[config.mk]
export PLATFORM = asap7
export DESIGN_NAME = sync_fifo
export DESIGN_NICKNAME = d
export VERILOG_FILES = /design/src/rtl/sync_fifo.sv
export SDC_FILE = /design/constraint.sdc
export NUM_CORES = 1
export LEC_CHECK = 0
export BUFFER_PORTS_ARGS = -buffer_cell BUFx2_ASAP7_75t_R
export CAP_MARGIN = 20
export CORE_MARGIN = 3
export CORE_UTILIZATION = 30
export CORNER = TC
export CTS_CLUSTER_SIZE = 16
export DETAILED_ROUTE_END_ITERATION = 10
export GPL_TIMING_DRIVEN = 0
export HOLD_SLACK_MARGIN = 12.0
export SKIP_CTS_REPAIR_TIMING = 1
export SYNTH_ARGS = -nofsm -noshare
export SYNTH_HDL_FRONTEND = slang
export SYNTH_SLANG_ARGS = --single-unit
[constraint.sdc]
# times in ps, capacitances in fF
create_clock -name clock -period 920 [get_ports clock]
set_input_delay 184 -clock clock [delete_from_list [all_inputs] [get_ports clock]]
set_output_delay 184 -clock clock [all_outputs]
set_load 2 [all_outputs]
[src/rtl/sync_fifo.sv]
// sync_fifo: single-clock FIFO with registered count/threshold flags and synchronous flush.
// Define SYNC_FIFO_ERR_EN to add sticky overflow/underflow flags.
module sync_fifo #(
    parameter int WIDTH         = 8,
    parameter int DEPTH         = 16,
    parameter int AFULL_THRESH  = DEPTH - 2,
    parameter int AEMPTY_THRESH = 2,
    parameter int CW            = $clog2(DEPTH + 1)
) (
    input  logic             clock,
    input  logic             reset_L,
    input  logic             clear,
    input  logic             wr_en,
    input  logic [WIDTH-1:0] wr_data,
    input  logic             rd_en,
    output logic [WIDTH-1:0] rd_data,
    output logic             rd_valid,
    output logic             full,
    output logic             empty,
    output logic             almost_full,
    output logic             almost_empty,
    output logic [CW-1:0]    count,
    output logic             overflow,
    output logic             underflow
);
    localparam int PW = $clog2(DEPTH);
    logic [WIDTH-1:0] mem [DEPTH];
    logic [PW-1:0]    wr_ptr, rd_ptr;
    logic             wr_acc, rd_acc;
    logic [CW-1:0]    count_nx;
    always_comb begin
        rd_acc   = rd_en & ~empty & ~clear;
        wr_acc   = wr_en & (~full | rd_acc) & ~clear;
        count_nx = clear ? '0 : count + CW'(wr_acc) - CW'(rd_acc);
    end
    always_ff @(posedge clock)
        if (wr_acc) mem[wr_ptr] <= wr_data;
    // Flags are derived from the next count so they are exact right after the edge.
    always_ff @(posedge clock or negedge reset_L)
        if (!reset_L) begin
            wr_ptr       <= '0;
            rd_ptr       <= '0;
            count        <= '0;
            full         <= 1'b0;
            empty        <= 1'b1;
            almost_full  <= 1'b0;
            almost_empty <= 1'b1;
            rd_data      <= '0;
            rd_valid     <= 1'b0;
        end else begin
            wr_ptr       <= clear ? '0 : wr_acc ? (wr_ptr == PW'(DEPTH - 1) ? '0 : wr_ptr + PW'(1)) : wr_ptr;
            rd_ptr       <= clear ? '0 : rd_acc ? (rd_ptr == PW'(DEPTH - 1) ? '0 : rd_ptr + PW'(1)) : rd_ptr;
            count        <= count_nx;
            full         <= count_nx == CW'(DEPTH);
            empty        <= count_nx == '0;
            almost_full  <= count_nx >= CW'(AFULL_THRESH);
            almost_empty <= count_nx <= CW'(AEMPTY_THRESH);
            rd_data      <= rd_acc ? mem[rd_ptr] : rd_data;
            rd_valid     <= rd_acc;
        end
`ifdef SYNC_FIFO_ERR_EN
    always_ff @(posedge clock or negedge reset_L)
        if (!reset_L) begin
            overflow  <= 1'b0;
            underflow <= 1'b0;
        end else begin
            overflow  <= ~clear & (overflow | (wr_en & full & ~rd_acc));
            underflow <= ~clear & (underflow | (rd_en & empty));
        end
`else
    assign overflow  = 1'b0;
    assign underflow = 1'b0;
`endif
endmodule
# ---- Word-level counts from Yosys, hierarchy flattened
# Memories as Yosys holds them, arrays and structs flattened. A register that Yosys moved wholly into a read port is not among the register bits.
# Index checks and enable logic that the tools add are counted.
dict set report word_totals {
  ram_bits 128
  memories 1
  regBits 18
  output_inout_bits 20
  in_bits 13
}
dict set report classes {
  bitwise_logic 8
  order_cmp 2
  add_sub_neg 4
  mux 9
  n_reduce_logical 4
  n_eq_ne 3
}
# memory depth width rd rd_ports_with_merged_regs wr line
set memory_table {}
lappend memory_table {mem 16 8 1 1 1 27} ;# logic [WIDTH-1:0] mem [DEPTH];
# operator count
set op_table {}
lappend op_table {{two-way mux 4 bit} 6}
lappend op_table {{adder 4 x 1 -> 4 bit (second input constant)} 2}
lappend op_table {{equality test 4 bit (second input constant)} 2}
lappend op_table {{adder 5 x 1 -> 5 bit} 1}
lappend op_table {{equality test 5 bit (second input constant)} 1}
lappend op_table {{greater-or-equal comparator 5 x 4 -> 1 bit (second input constant)} 1}
lappend op_table {{less-or-equal comparator 5 x 2 -> 1 bit (second input constant)} 1}
lappend op_table {{logical NOT 5 bit} 1}
lappend op_table {{two-way mux 5 bit} 1}
lappend op_table {{subtractor 5 x 1 -> 5 bit} 1}
lappend op_table {{bitwise AND 1 bit} 4}
lappend op_table {{nonzero test 2 bit} 2}
lappend op_table {{NOT 1 bit} 3}
lappend op_table {{two-way mux 1 bit} 2}
lappend op_table {{logical NOT 1 bit} 1}
lappend op_table {{bitwise OR 1 bit} 1}

# ---- Depth between registers and ports, before layout
# Gate-level depths: netlist of run 1.
dict set report depth {
  word_depth 10
  ltp_mapped 11
  depth_no_buf 10
}

# ---- Least setup slack after synthesis of run 1
# No wires, ideal clock.
dict set report synth_timing {
  path_kind {input to register}
  from {in wr_en}
  to {reg empty}
  setup_time_ps 21.0
  path_slack_ps 433.1
  t_arrival_ps 465.9
  required_ps 899.0
  path_stages 10
  path_cell_list {BUFx3 -> INVx1 -> OR4x1 -> AOI21x1 -> FAx1 -> XNOR2x2 -> XNOR2x2 -> NAND2x1 -> AND4x1 -> AND3x1}
}
dict set report synth_between {
  elab_chain_len 6
}
# element line
set synth_rtl {}
lappend synth_rtl {{start, declared} 13} ;# input logic wr_en,
lappend synth_rtl {{bitwise AND 1 bit (2 in a row)} 33} ;# wr_acc = wr_en & (~full | rd_acc) & ~clear;
lappend synth_rtl {{adder 5 x 1 -> 5 bit} 34} ;# count_nx = clear ? '0 : count + CW'(wr_acc) - CW'(rd_acc);
lappend synth_rtl {{subtractor 5 x 1 -> 5 bit} 34}
lappend synth_rtl {{two-way mux 5 bit} 34}
lappend synth_rtl {{logical NOT 5 bit} 55} ;# empty <= count_nx == '0;
lappend synth_rtl {{end signal, assigned} 45} ;# empty <= 1'b1;
lappend synth_rtl {{end signal, assigned} 55}
lappend synth_rtl {{end, declared} 19} ;# output logic empty,
# Every way passes these cells.
# A chain may end at the register's enable or synchronous reset.

# ---- Final worst setup path of run 1
dict set report layout_timing {
  from {in rd_en}
  to {reg full}
}
dict set report layout_between {
  elab_chain_len 9
}
# element line
set layout_rtl {}
lappend layout_rtl {{start, declared} 15} ;# input logic rd_en,
lappend layout_rtl {{bitwise AND 1 bit * (2 in a row)} 32} ;# rd_acc = rd_en & ~empty & ~clear;
lappend layout_rtl {{bitwise OR 1 bit} 33}
lappend layout_rtl {{bitwise AND 1 bit (2 in a row)} 33}
lappend layout_rtl {{adder 5 x 1 -> 5 bit} 34}
lappend layout_rtl {{subtractor 5 x 1 -> 5 bit *} 34}
lappend layout_rtl {{two-way mux 5 bit *} 34}
lappend layout_rtl {{equality test 5 bit *} 54} ;# full <= count_nx == CW'(DEPTH);
lappend layout_rtl {{end signal, assigned} 54}
lappend layout_rtl {{end, declared} 18} ;# output logic full,
# Mark *: on every way between the ends. The rest lies on a longest branch, timed or not.

==> flow_metrics.py, run 1 <==
metrics = {
    "yosys": {
        "synth_comb_area_leader": "compound AO/OA/AOI/OAI gates",
        "synth_xor_area_share_pct": 1.20,
        "yosys_most_used_dff": "DFFHQNx1",
        "yosys.area_share.simple_pct": 21.1,
        "yosysWarnings": 1,
        "synth-compound-area-share_pct": 25.2,
        "synth-seq-cells": 154,
        "synthCells": 763,
        "synthArstFlopShare_pct": 16.9,
        "syn_area_per_cell_sq_um": 0.141,
        "synth_fa_ha_area_share_pct": 0.190,
        "synth.distinct_cells": 41,
        "ys_seq_area_share_pct": 44.0,
        "syn_area_sq_um": 107,
    },
    "critical_path": {
        "crit_start": "rd_en",
        "critPathLaunchType": "input port",
        "crit_chain": "BUFx2 -> AND2x2 -> OR4x1 -> AOI21x1 -> FAx1 -> XNOR2x2 -> XNOR2x2 -> NAND2x1 -> AND4x1 -> AND3x1",
        "cp.arrival_ps": 507,
        "rr_worst_depth": 9,
        "required_ps": 981,
        "path_class": "in -> reg",
        "r2r_setup_slack_ps": 515,
        "crit_fanout": 9,
        "slowest_delay_ps": 53,
        "regToRegEndpoint": "full",
        "r2r-start": "empty",
        "critPathTopFamily": "simple AND/OR/NAND/NOR gates",
        "critPathCaptureType": "register",
        "critPathMostFrequentCell": "XNOR2x2",
        "cp_slowest_cell": "OR4x1",
        "crit_buf_inv": 1,
        "cp.depth": 10,
        "worstSetupEndpoint": "full",
    },
    "drt": {
        "drt_iter0_drc": 107,
        "dr_wl_m4_microns": 227,
        "ant_nets": 0,
        "drt-pass1-iter-count": 4,
        "drc_errors": 0,
        "wl_per_cell_microns": 2.66,
        "wl_m3_mm": 1.19,
        "drt-total-wl_mm": 2.63,
        "vias": 7197,
        "vias_per_cell": 7.29,
        "wl_m2_mm": 1.17,
    },
    "min_path": {
        "hold_path_class": "reg -> reg",
        "hold_path_startpoint": "mem[14][4]",
    },
    "cells_and_area": {
        "final_nets": 850,
        "drive_gt1_share_pct": 36.3,
        "seqCellArea_sq_um": 47.2,
        "syn_to_final_growth_pct": 12.0,
        "nFillCells": 1602,
        "antenna_cells": 0,
        "multiInputGateArea_sq_um": 51.1,
        "fin_area_sq_um": 120,
    },
    "place": {
        "dpl_worst_slack_ps": 390,
        "place_area_sq_um": 114,
        "place_congestion": 0.570,
        "portBuffers": 28,
        "hpwl_mm": 1.90,
    },
    "floorplanning": {
        "rows": 69,
        "io_pins": 33,
        "core_sq_um": 351,
        "die_h_microns": 24.9,
        "die-area_sq_um": 620,
        "fp.dieW_microns": 24.9,
        "start_util_pct": 30.5,
    },
    "status": {
        "status": "finished clean",
    },
    "timing": {
        "hold_viol": 0,
        "tightest_slew_ps": 126,
        "max_freq_mhz": 2240,
        "relSlewSlack_pct": 60.5,
        "finalCriticalPeriod_ps": 446,
        "maxSlewViolCount": 0,
        "fin_skew_ps": 5.81,
        "setup_viol": 0,
        "fin_crit_sh_pct": 48.5,
        "setup_ws_ps": 474,
        "finalSetupTns_ps": 0,
        "grt_setup_unrepaired": "no",
    },
    "global_routing": {
        "grt_pass1_vias": 6238,
        "track_usage_pct": 5.06,
        "grt_max_degree": 27,
        "grt_first_pass_wirelength_mm": 3.83,
        "grt-ovfl-total": 0,
    },
    "cts": {
        "clockBufferDepth": 2,
        "clkTransAtPathRegs_ps": 16,
        "insertion_delay_ps": 86,
        "cts_buffers": 17,
        "cts_root_buf": "BUFx4",
        "h-tree-depth": 4,
        "cts_tree": "done",
        "clock-sinks": 154,
    },
    "job": {
        "cap_violations": 0,
    },
    "power": {
        "powerDensity_nw_per_um2": 5190,
        "power_mw": 0.624,
        "leakagePower_nw": 116,
        "vdd_drop_max_uv": 1370,
    },
}
-- layout make-up --
type / instances / share of cell area [%]
Clock inverter: 9 / 0.753
Tap cell: 138 / 3.35
Multi-Input combinational cell: 499 / 42.5
Tie cell: 28 / 1.02
Sequential cell: 154 / 39.3
Inverter: 38 / 1.48
Timing Repair Buffer: 28 / 1.70
Clock buffer: 23 / 3.96
Buffer: 70 / 5.90
-- state kept, by name, summed over array words and instances, names as in the netlist --
register and cells:
wr_ptr 4, mem 128, rd_data 8, full 1
rd_ptr 4, almost_empty 1, count 5, almost_full 1
rd_valid 1, empty 1
-- layer usage --
metal	track usage, %	vias up	share of wire [%]
M7	0	-	0
M6	0	0	0
M5	0.996	0	1.5
M4	1.46	36	8.6
M3	9.28	364	45
M2	12.8	4060	45
M1	-	2737	-
-- tightest hold or removal path, stage by stage (launching register included) --
cell and delay [ps]:
DFFHQNx1 53, NAND2x1 10, OA21x2 16
-- through the flow --
| stage | cells | utilization (%) | hold slack [ps] |
|---|---|---|---|
| finish | 987 | 34.2 | 64.9 |
| CTS | 987 | 34.2 | 65.0 |
| global placement | 955 | 32.6 | 64.3 |
| floorplan | 789 | - | 62.5 |
| detailed placement | 955 | 32.6 | 64.4 |
| global route | 987 | 34.2 | 66.5 |
-- report_power, final --
group | internal (mW) | switching [mW]
Combinational | 0.0818 | 0.0784
Sequential | 0.244 | 0.0217
Clock | 0.113 | 0.0850
-- cells in the final DEF, fill, tap and decap left out, types with 3 or more instances in the layout --
cell	n
DFFHQNx1	128
NAND2x1	88
OA21x2	87
AO21x1	77
BUFx2	63
NOR2x1	56
AND2x2	38
INVx1	33
DFFASRHQNx1	26
TIEHIx1	26
OA211x2	17
BUFx10	17
BUFx3	16
OR3x1	13
OR4x1	12
AND3x1	12
AO221x1	12
BUFx6f	10
AOI211x1	10
AOI21x1	9
BUFx4f	8
XNOR2x2	8
AND4x1	8
AO22x1	8
OR5x1	7
OR2x2	6
AOI221x1	6
AO21x2	5
INVx6	5
INVx2	4
BUFx12f	4
OA22x2	4
OAI21x1	3
OA222x2	3
OAI22x1	3
INVx3	3
-- logic make-up after synthesis --
group | count (synthesis)
adder cells (fa/ha/maj) | 1
AO/OA/AOI/OAI | 245
flip-flops | 154
other | 2
buffers and inverters | 108
XOR/XNOR | 8
AND/OR/NAND/NOR | 245
-- cell usage after synthesis, types with 7 or more instances --
master | count | share of area [%]
DFFHQNx1 | 128 | 35
NAND2x1 | 88 | 7.2
OA21x2 | 87 | 8.3
AO21x1 | 77 | 6.3
NOR2x1 | 56 | 4.6
AND2x2 | 38 | 3.1
BUFx2 | 34 | 2.3
INVx1 | 33 | 1.3
DFFASRHQNx1 | 26 | 9.2
OA211x2 | 17 | 1.8
BUFx3 | 16 | 1.3
OR3x1 | 13 | 1.1
AND3x1 | 12 | 0.98
AO221x1 | 12 | 1.6
OR4x1 | 12 | 1.1
AOI211x1 | 10 | 1.6
BUFx6f | 10 | 1.4
AOI21x1 | 9 | 0.98
AND4x1 | 8 | 0.76
AO22x1 | 8 | 0.98
XNOR2x2 | 8 | 1.2
OR5x1 | 7 | 0.76
-- worst min path at each step --
stage	endpoint	depth (start not counted)
2_1_floorplan	rd_data[6]	1
3_3_place_gp	mem[14][0]	2
3_5_place_dp	mem[14][4]	2
4_1_cts	mem[14][4]	2
5_1_grt	mem[6][0]	2
6_report	mem[14][4]	2
No activity file was read; power rests on OpenSTA's default activity.
==> run 2, diff against run 1 <==
--- a/config.mk
+++ b/config.mk
@@ -5,6 +5,7 @@
 export SDC_FILE = /design/constraint.sdc
 export NUM_CORES = 1
 export LEC_CHECK = 0
+export ABC_AREA = 1
 export BUFFER_PORTS_ARGS = -buffer_cell BUFx2_ASAP7_75t_R
 export CAP_MARGIN = 20
 export CORE_MARGIN = 3
==> constraint.sdc (replaced) <==
# times in ps, capacitances in fF
create_clock -name clock -period 420 [get_ports clock]
set_input_delay 84 -clock clock [delete_from_list [all_inputs] [get_ports clock]]
set_output_delay 84 -clock clock [all_outputs]
set_load 2 [all_outputs]
==> run 2 against run 1 <==
Clock skew decreased by 0.61 ps; synthesized cell count rose by 6.9%; die area is 3.5% higher; via count is 0.17% lower; utilization barely moved; global-route usage fell by 0.44 points; clock-buffer cell count unchanged.
==> flow_metrics.py, run 2 <==
metrics = {
    "power": {
        "vdd_drop_max_uv": 3550,
        "p_sw_mw": 0.517,
        "clkPwrFrac_pct": 28.2,
        "powerDensity_nw_per_um2": 12200,
        "swShare_pct": 34.0,
        "leakagePower_nw": 123,
        "power_mw": 1.52,
        "sequentialPowerShare_pct": 39.1,
        "power.share.combinational_pct": 32.7,
        "p_int_mw": 1.00,
    },
    "drt": {
        "vias_per_cell": 6.93,
        "drc_errors": 0,
        "ant_nets": 0,
        "drt-pass1-iter-count": 3,
        "drt-total-wl_mm": 2.42,
        "drt_iter0_drc": 140,
        "wl_per_cell_microns": 2.34,
        "vias": 7185,
    },
    "yosys": {
        "synth_fa_ha_area_share_pct": 0.182,
        "syn_area_per_cell_sq_um": 0.137,
        "yosysWarnings": 1,
        "synth-compound-area-share_pct": 29.3,
        "synth_comb_area_leader": "compound AO/OA/AOI/OAI gates",
        "synthCells": 816,
        "synth-seq-cells": 154,
        "synth_xor_area_share_pct": 0.429,
        "yosys_most_used_dff": "DFFHQNx1",
        "synth.distinct_cells": 35,
        "ys_seq_area_share_pct": 42.1,
        "yosysTopAreaCell": "DFFHQNx1",
        "yosysMostFrequentCell": "NAND2x1",
        "synthArstFlopShare_pct": 16.9,
        "yosys-top-cells-area": "DFFHQNx1 (33%), NAND2x1 (10%), AO21x1 (9.8%)",
        "ys_top_cells_by_count": "NAND2x1 (134), DFFHQNx1 (128), AO21x1 (126)",
        "syn_area_sq_um": 112,
        "yosysTopAreaCellShare_pct": 33.3,
        "yosys.area_share.simple_pct": 17.8,
    },
    "timing": {
        "setup_viol": 0,
        "max_freq_mhz": 2500,
        "relSlewSlack_pct": 60.2,
        "maxSlewViolCount": 0,
        "finalCriticalPeriod_ps": 401,
        "tightest_slew_ps": 127,
        "fin_skew_ps": 5.19,
        "hold_viol": 0,
        "grt_setup_unrepaired": "no",
        "finalSetupTns_ps": 0,
        "fin_crit_sh_pct": 95.4,
    },
    "cells_and_area": {
        "final_nets": 899,
        "multiInputGateArea_sq_um": 53.6,
        "syn_to_final_growth_pct": 11.3,
        "final_common_cell": "NAND2x1",
        "reg_top3": "mem x128, rd_data x8, count x5",
        "final_util_pct": 34.2,
        "largest_reg_flops": 128,
        "final_cell_count_no_fill": 1037,
        "fin_area_sq_um": 125,
        "nFillCells": 1694,
        "antenna_cells": 0,
        "final_cell_mix": "NAND2x1 (133), DFFHQNx1 (128), AO21x1 (126), OAI21x1 (85), OA21x2 (67)",
        "seqCellArea_sq_um": 47.2,
        "drive_gt1_share_pct": 25.5,
        "top_register": "mem",
    },
    "critical_path": {
        "crit_fanout": 10,
        "slowest_delay_ps": 71,
        "critPathLaunchType": "register",
        "critPathCaptureType": "register",
        "path_class": "reg -> reg",
        "crit_buf_inv": 5,
        "crit_chain": "BUFx3 -> AOI21x1 -> NOR2x2 -> BUFx12f -> AND2x2 -> OAI21x1 -> INVx1 -> FAx1 -> BUFx3 -> XOR2x2 -> AO21x1 -> INVx1 -> AOI21x1 -> NOR2x1",
        "cp_slowest_cell": "DFFASRHQNx1",
        "required_ps": 489,
        "cp.arrival_ps": 470,
        "critPathTopFamily": "buffers and inverters",
    },
    "floorplanning": {
        "start_util_pct": 30.8,
        "fp.dieW_microns": 25.3,
        "rows": 70,
        "die-area_sq_um": 642,
        "core_sq_um": 364,
        "die_h_microns": 25.3,
        "io_pins": 33,
    },
    "cts": {
        "clkTransAtPathRegs_ps": 18,
        "cts_root_buf": "BUFx4",
        "clock-sinks": 154,
        "cts_tree": "done",
        "cts_buffers": 17,
        "insertion_delay_ps": 86,
        "h-tree-depth": 4,
        "clockBufferDepth": 2,
    },
    "global_routing": {
        "gr-usage-m2_pct": 11.3,
        "grt_max_degree": 27,
        "m3_usage_pct": 8.58,
        "top_usage_layer": "M2",
        "track_usage_pct": 4.61,
        "grt_first_pass_wirelength_mm": 3.72,
        "grt_util_m4_pct": 1.52,
        "grt_pass1_vias": 6467,
        "grt-ovfl-total": 0,
    },
    "place": {
        "numPlacedInstances": 1003,
        "place_area_sq_um": 119,
        "hpwl_mm": 1.81,
        "portBuffers": 21,
        "place_congestion": 0.557,
    },
    "job": {
        "cap_violations": 0,
    },
    "min_path": {
        "hold_path_class": "in -> async",
    },
    "status": {
        "status": "finished clean",
    },
}
-- run 2: logic make-up after synthesis --
family | Yosys count
xor+xnor | 3
flops | 154
compound gates | 319
simple gates | 211
other cells | 2
buf+inv | 126
fa+ha+maj | 1
-- run 2: power by group through the flow --
stage / Clock, mW / Combinational, mW / Sequential (mW)
after floorplan: 0 / 0.398 / 0.602
after global placement: 0 / 0.494 / 0.607
after detailed placement: 0 / 0.496 / 0.608
after CTS: 0.431 / 0.496 / 0.595
after global routing: 0.444 / 0.528 / 0.598
final: 0.428 / 0.497 / 0.593
-- run 2: cell type report --
type | count | share of cell area (%)
multi-input combinational | 534 | 43.0
sequential | 154 | 37.8
buffer | 77 | 7.20
clock buffer | 23 | 3.95
tap | 140 | 3.27
inverter | 49 | 1.87
timing repair buffer | 24 | 1.44
tie | 28 | 0.982
clock inverter | 8 | 0.503
-- run 2: final timing paths --
path | slack [ps] | end | from | cells after the start
setup / recovery | 19 | almost_empty | empty | 14
max in group asynchronous | 336 | almost_empty | reset_L | 1
hold reg to reg | 51 | mem[1][7] | mem[1][7] | 1
hold / removal | 15 | count[0] | reset_L | 1
setup reg to reg | 19 | almost_empty | empty | 14
min in group clock | 21 | count[1] | clear | 2
-- run 2: per-stage QoR --
step	setup WS, ps	hold WS, ps
floorplan	16.4	49.6
global placement	-29.9	51.1
detailed placement	-34.1	51.6
CTS	-5.71	17.2
global route	3.23	13.7
finish	19.3	15.3
-- run 2: metal layers --
metal  vias up  wire length (microns)
M7           -                      0
M5           2                     47
M6           0                      0
M3         295                   1120
M4          43                    191
M1        2801                      -
M2        4044                   1060
==> run 3, diff against run 2 <==
--- a/config.mk
+++ b/config.mk
@@ -9,12 +9,13 @@
 export BUFFER_PORTS_ARGS = -buffer_cell BUFx2_ASAP7_75t_R
 export CAP_MARGIN = 20
 export CORE_MARGIN = 3
-export CORE_UTILIZATION = 30
+export CORE_UTILIZATION = 50
 export CORNER = TC
 export CTS_CLUSTER_SIZE = 16
 export DETAILED_ROUTE_END_ITERATION = 10
 export GPL_TIMING_DRIVEN = 0
 export HOLD_SLACK_MARGIN = 12.0
+export PLACE_DENSITY = 0.69
 export SKIP_CTS_REPAIR_TIMING = 1
 export SYNTH_ARGS = -nofsm -noshare
 export SYNTH_HDL_FRONTEND = slang
==> constraint.sdc (replaced) <==
# times in ps, capacitances in fF
create_clock -name clock -period 485 [get_ports clock]
set_input_delay 97 -clock clock [delete_from_list [all_inputs] [get_ports clock]]
set_output_delay 97 -clock clock [all_outputs]
set_load 2 [all_outputs]
==> run 3 against run 2 <==
First-iteration DRC count up 23%; register-to-register slack better by 53 ps; clock skew is 0.90 ps higher; cell count shrank 3.4%; clock-buffer cell count is the same; wire length down 3.0%; critical path depth stayed put; power shrank 16%; global-route usage rose by 1.9 points; sequential share of layout area up 0.52 points; clock power down 20%; cell area down 1.4%; critical path type unchanged; largest cell class unchanged; largest power group unchanged.
==> flow_metrics.py, run 3 (same netlist as run 2, synthesis figures left out) <==
metrics = {
    "cts": {
        "clkTransAtPathRegs_ps": 16,
        "clockBufferDepth": 2,
        "cts_buffers": 17,
        "insertion_delay_ps": 85,
        "clock-sinks": 154,
        "h-tree-depth": 4,
        "cts_tree": "done",
        "cts_root_buf": "BUFx4",
    },
    "floorplanning": {
        "io_pins": 33,
        "die-area_sq_um": 440,
        "rows": 54,
        "core_sq_um": 217,
        "fp.dieW_microns": 21.0,
        "die_h_microns": 21.0,
        "start_util_pct": 51.6,
    },
    "drt": {
        "wl_m3_mm": 1.15,
        "drt_iter0_drc": 172,
        "vias_per_cell": 7.21,
        "drt-total-wl_mm": 2.35,
        "ant_nets": 0,
        "drt-pass1-iter-count": 4,
        "wl_m2_microns": 959,
        "drc_errors": 0,
        "dr_wl_m4_microns": 213,
        "vias": 7220,
        "wl_per_cell_microns": 2.35,
    },
    "timing": {
        "grt_setup_unrepaired": "no",
        "tightest_slew_ps": 116,
        "finalCriticalPeriod_ps": 412,
        "relSlewSlack_pct": 63.8,
        "setup_viol": 0,
        "fin_crit_sh_pct": 85.0,
        "hold_viol": 0,
        "max_freq_mhz": 2420,
        "fin_skew_ps": 6.09,
        "maxSlewViolCount": 0,
        "finalSetupTns_ps": 0,
    },
    "cells_and_area": {
        "antenna_cells": 0,
        "syn_to_final_growth_pct": 9.74,
        "reg_top3": "mem x128, rd_data x8, count x5",
        "fin_area_sq_um": 123,
        "drive_gt1_share_pct": 25.2,
        "seqCellArea_sq_um": 47.2,
        "final_common_cell": "NAND2x1",
        "largest_reg_flops": 128,
        "final_cell_count_no_fill": 1002,
        "final_cell_mix": "NAND2x1 (134), DFFHQNx1 (128), AO21x1 (126), OAI21x1 (85), OA21x2 (67)",
        "nFillCells": 1072,
        "top_register": "mem",
        "multiInputGateArea_sq_um": 53.5,
        "final_nets": 896,
    },
    "critical_path": {
        "rr_worst_depth": 14,
        "slowest_delay_ps": 73,
        "required_ps": 553,
        "critPathCaptureType": "register",
        "crit_chain": "NAND2x2 -> NOR2x2 -> INVx2 -> BUFx3 -> AND2x2 -> OAI21x1 -> INVx1 -> FAx1 -> OR2x2 -> OAI22x1 -> OR2x2 -> NAND2x1 -> OAI21x1 -> NOR2x1",
        "r2r_setup_slack_ps": 73,
        "r2r-start": "empty",
        "crit_fanout": 10,
        "cp.arrival_ps": 480,
        "path_class": "reg -> reg",
        "critPathLaunchType": "register",
        "cp_slowest_cell": "DFFASRHQNx1",
        "regToRegEndpoint": "empty",
    },
    "global_routing": {
        "grt_max_degree": 27,
        "grt_pass1_vias": 6557,
        "grt-ovfl-total": 0,
        "grt_first_pass_wirelength_mm": 3.57,
        "track_usage_pct": 6.47,
    },
    "power": {
        "powerDensity_nw_per_um2": 10400,
        "vdd_drop_max_uv": 3940,
        "power_mw": 1.28,
        "leakagePower_nw": 121,
    },
    "place": {
        "place_area_sq_um": 118,
        "hpwl_mm": 1.77,
        "portBuffers": 21,
        "numPlacedInstances": 971,
        "place_congestion": 0.574,
    },
    "min_path": {
        "hold_path_class": "in -> async",
    },
    "status": {
        "status": "finished clean",
    },
    "job": {
        "cap_violations": 0,
    },
}
## run 3: cell types whose count changed in the layout (fill, tap and decap cells not counted)
| cell | before | now |
|---|---|---|
| BUFx24 | 2 | 1 |
| BUFx10 | 19 | 17 |
| BUFx4f | 0 | 2 |
| NAND2x1 | 133 | 134 |
| INVx3 | 7 | 5 |
| NAND2x2 | 9 | 8 |
| INVx6 | 1 | 3 |
| BUFx3 | 4 | 1 |
| BUFx2 | 64 | 65 |
## run 3: through the flow
stage / hold WS [ps] / setup slack [ps] / utilization, %
2_1_floorplan: 49.6 / 68.4 / -
3_3_place_gp: 51.2 / 31.0 / 54.3
3_5_place_dp: 51.6 / 27.5 / 54.3
4_1_cts: 28.9 / 71.2 / 56.6
5_1_grt: 28.7 / 57.1 / 56.6
6_report: 29.1 / 72.5 / 56.6
## run 3: how the worst max path moves through the flow
stage           from            to  slack [ps]
2_1_floorplan  clear  almost_empty          68
3_3_place_gp   rd_en         empty          31
3_5_place_dp   rd_en         empty          27
4_1_cts        empty         empty          71
5_1_grt        empty         empty          57
6_report       empty         empty          73
## run 3: where the power goes
part,switching (mW),internal [mW]
clock,0.150,0.193
combinational,0.252,0.172
sequential,0.0422,0.472
## run 3: area by class of cell
cell class	instances	share of cell area [%]
Multi-Input combinational cell	534	43.5
Sequential cell	154	38.3
Buffer	77	7.30
Clock buffer	23	3.57
Tap cell	108	2.56
Inverter	49	1.90
Timing Repair Buffer	21	1.24
Tie cell	28	0.995
Clock inverter	8	0.581
## run 3: metal layers
metal,GRT usage (%),part of all wire (%),vias up
M1,-,-,2795
M2,15.0,41,4027
M3,13.1,49,357
M4,1.96,9.1,39
M5,1.20,1.4,2
M6,0,0,0
M7,0,0,-
## run 3: worst max-delay path, delay by kind of cell, from the launching register on
family | cells | cell delay (ps)
simple gates | 7 | 171
buf+inv | 3 | 58
flops | 1 | 73
fa+ha+maj | 1 | 38
compound gates | 3 | 53
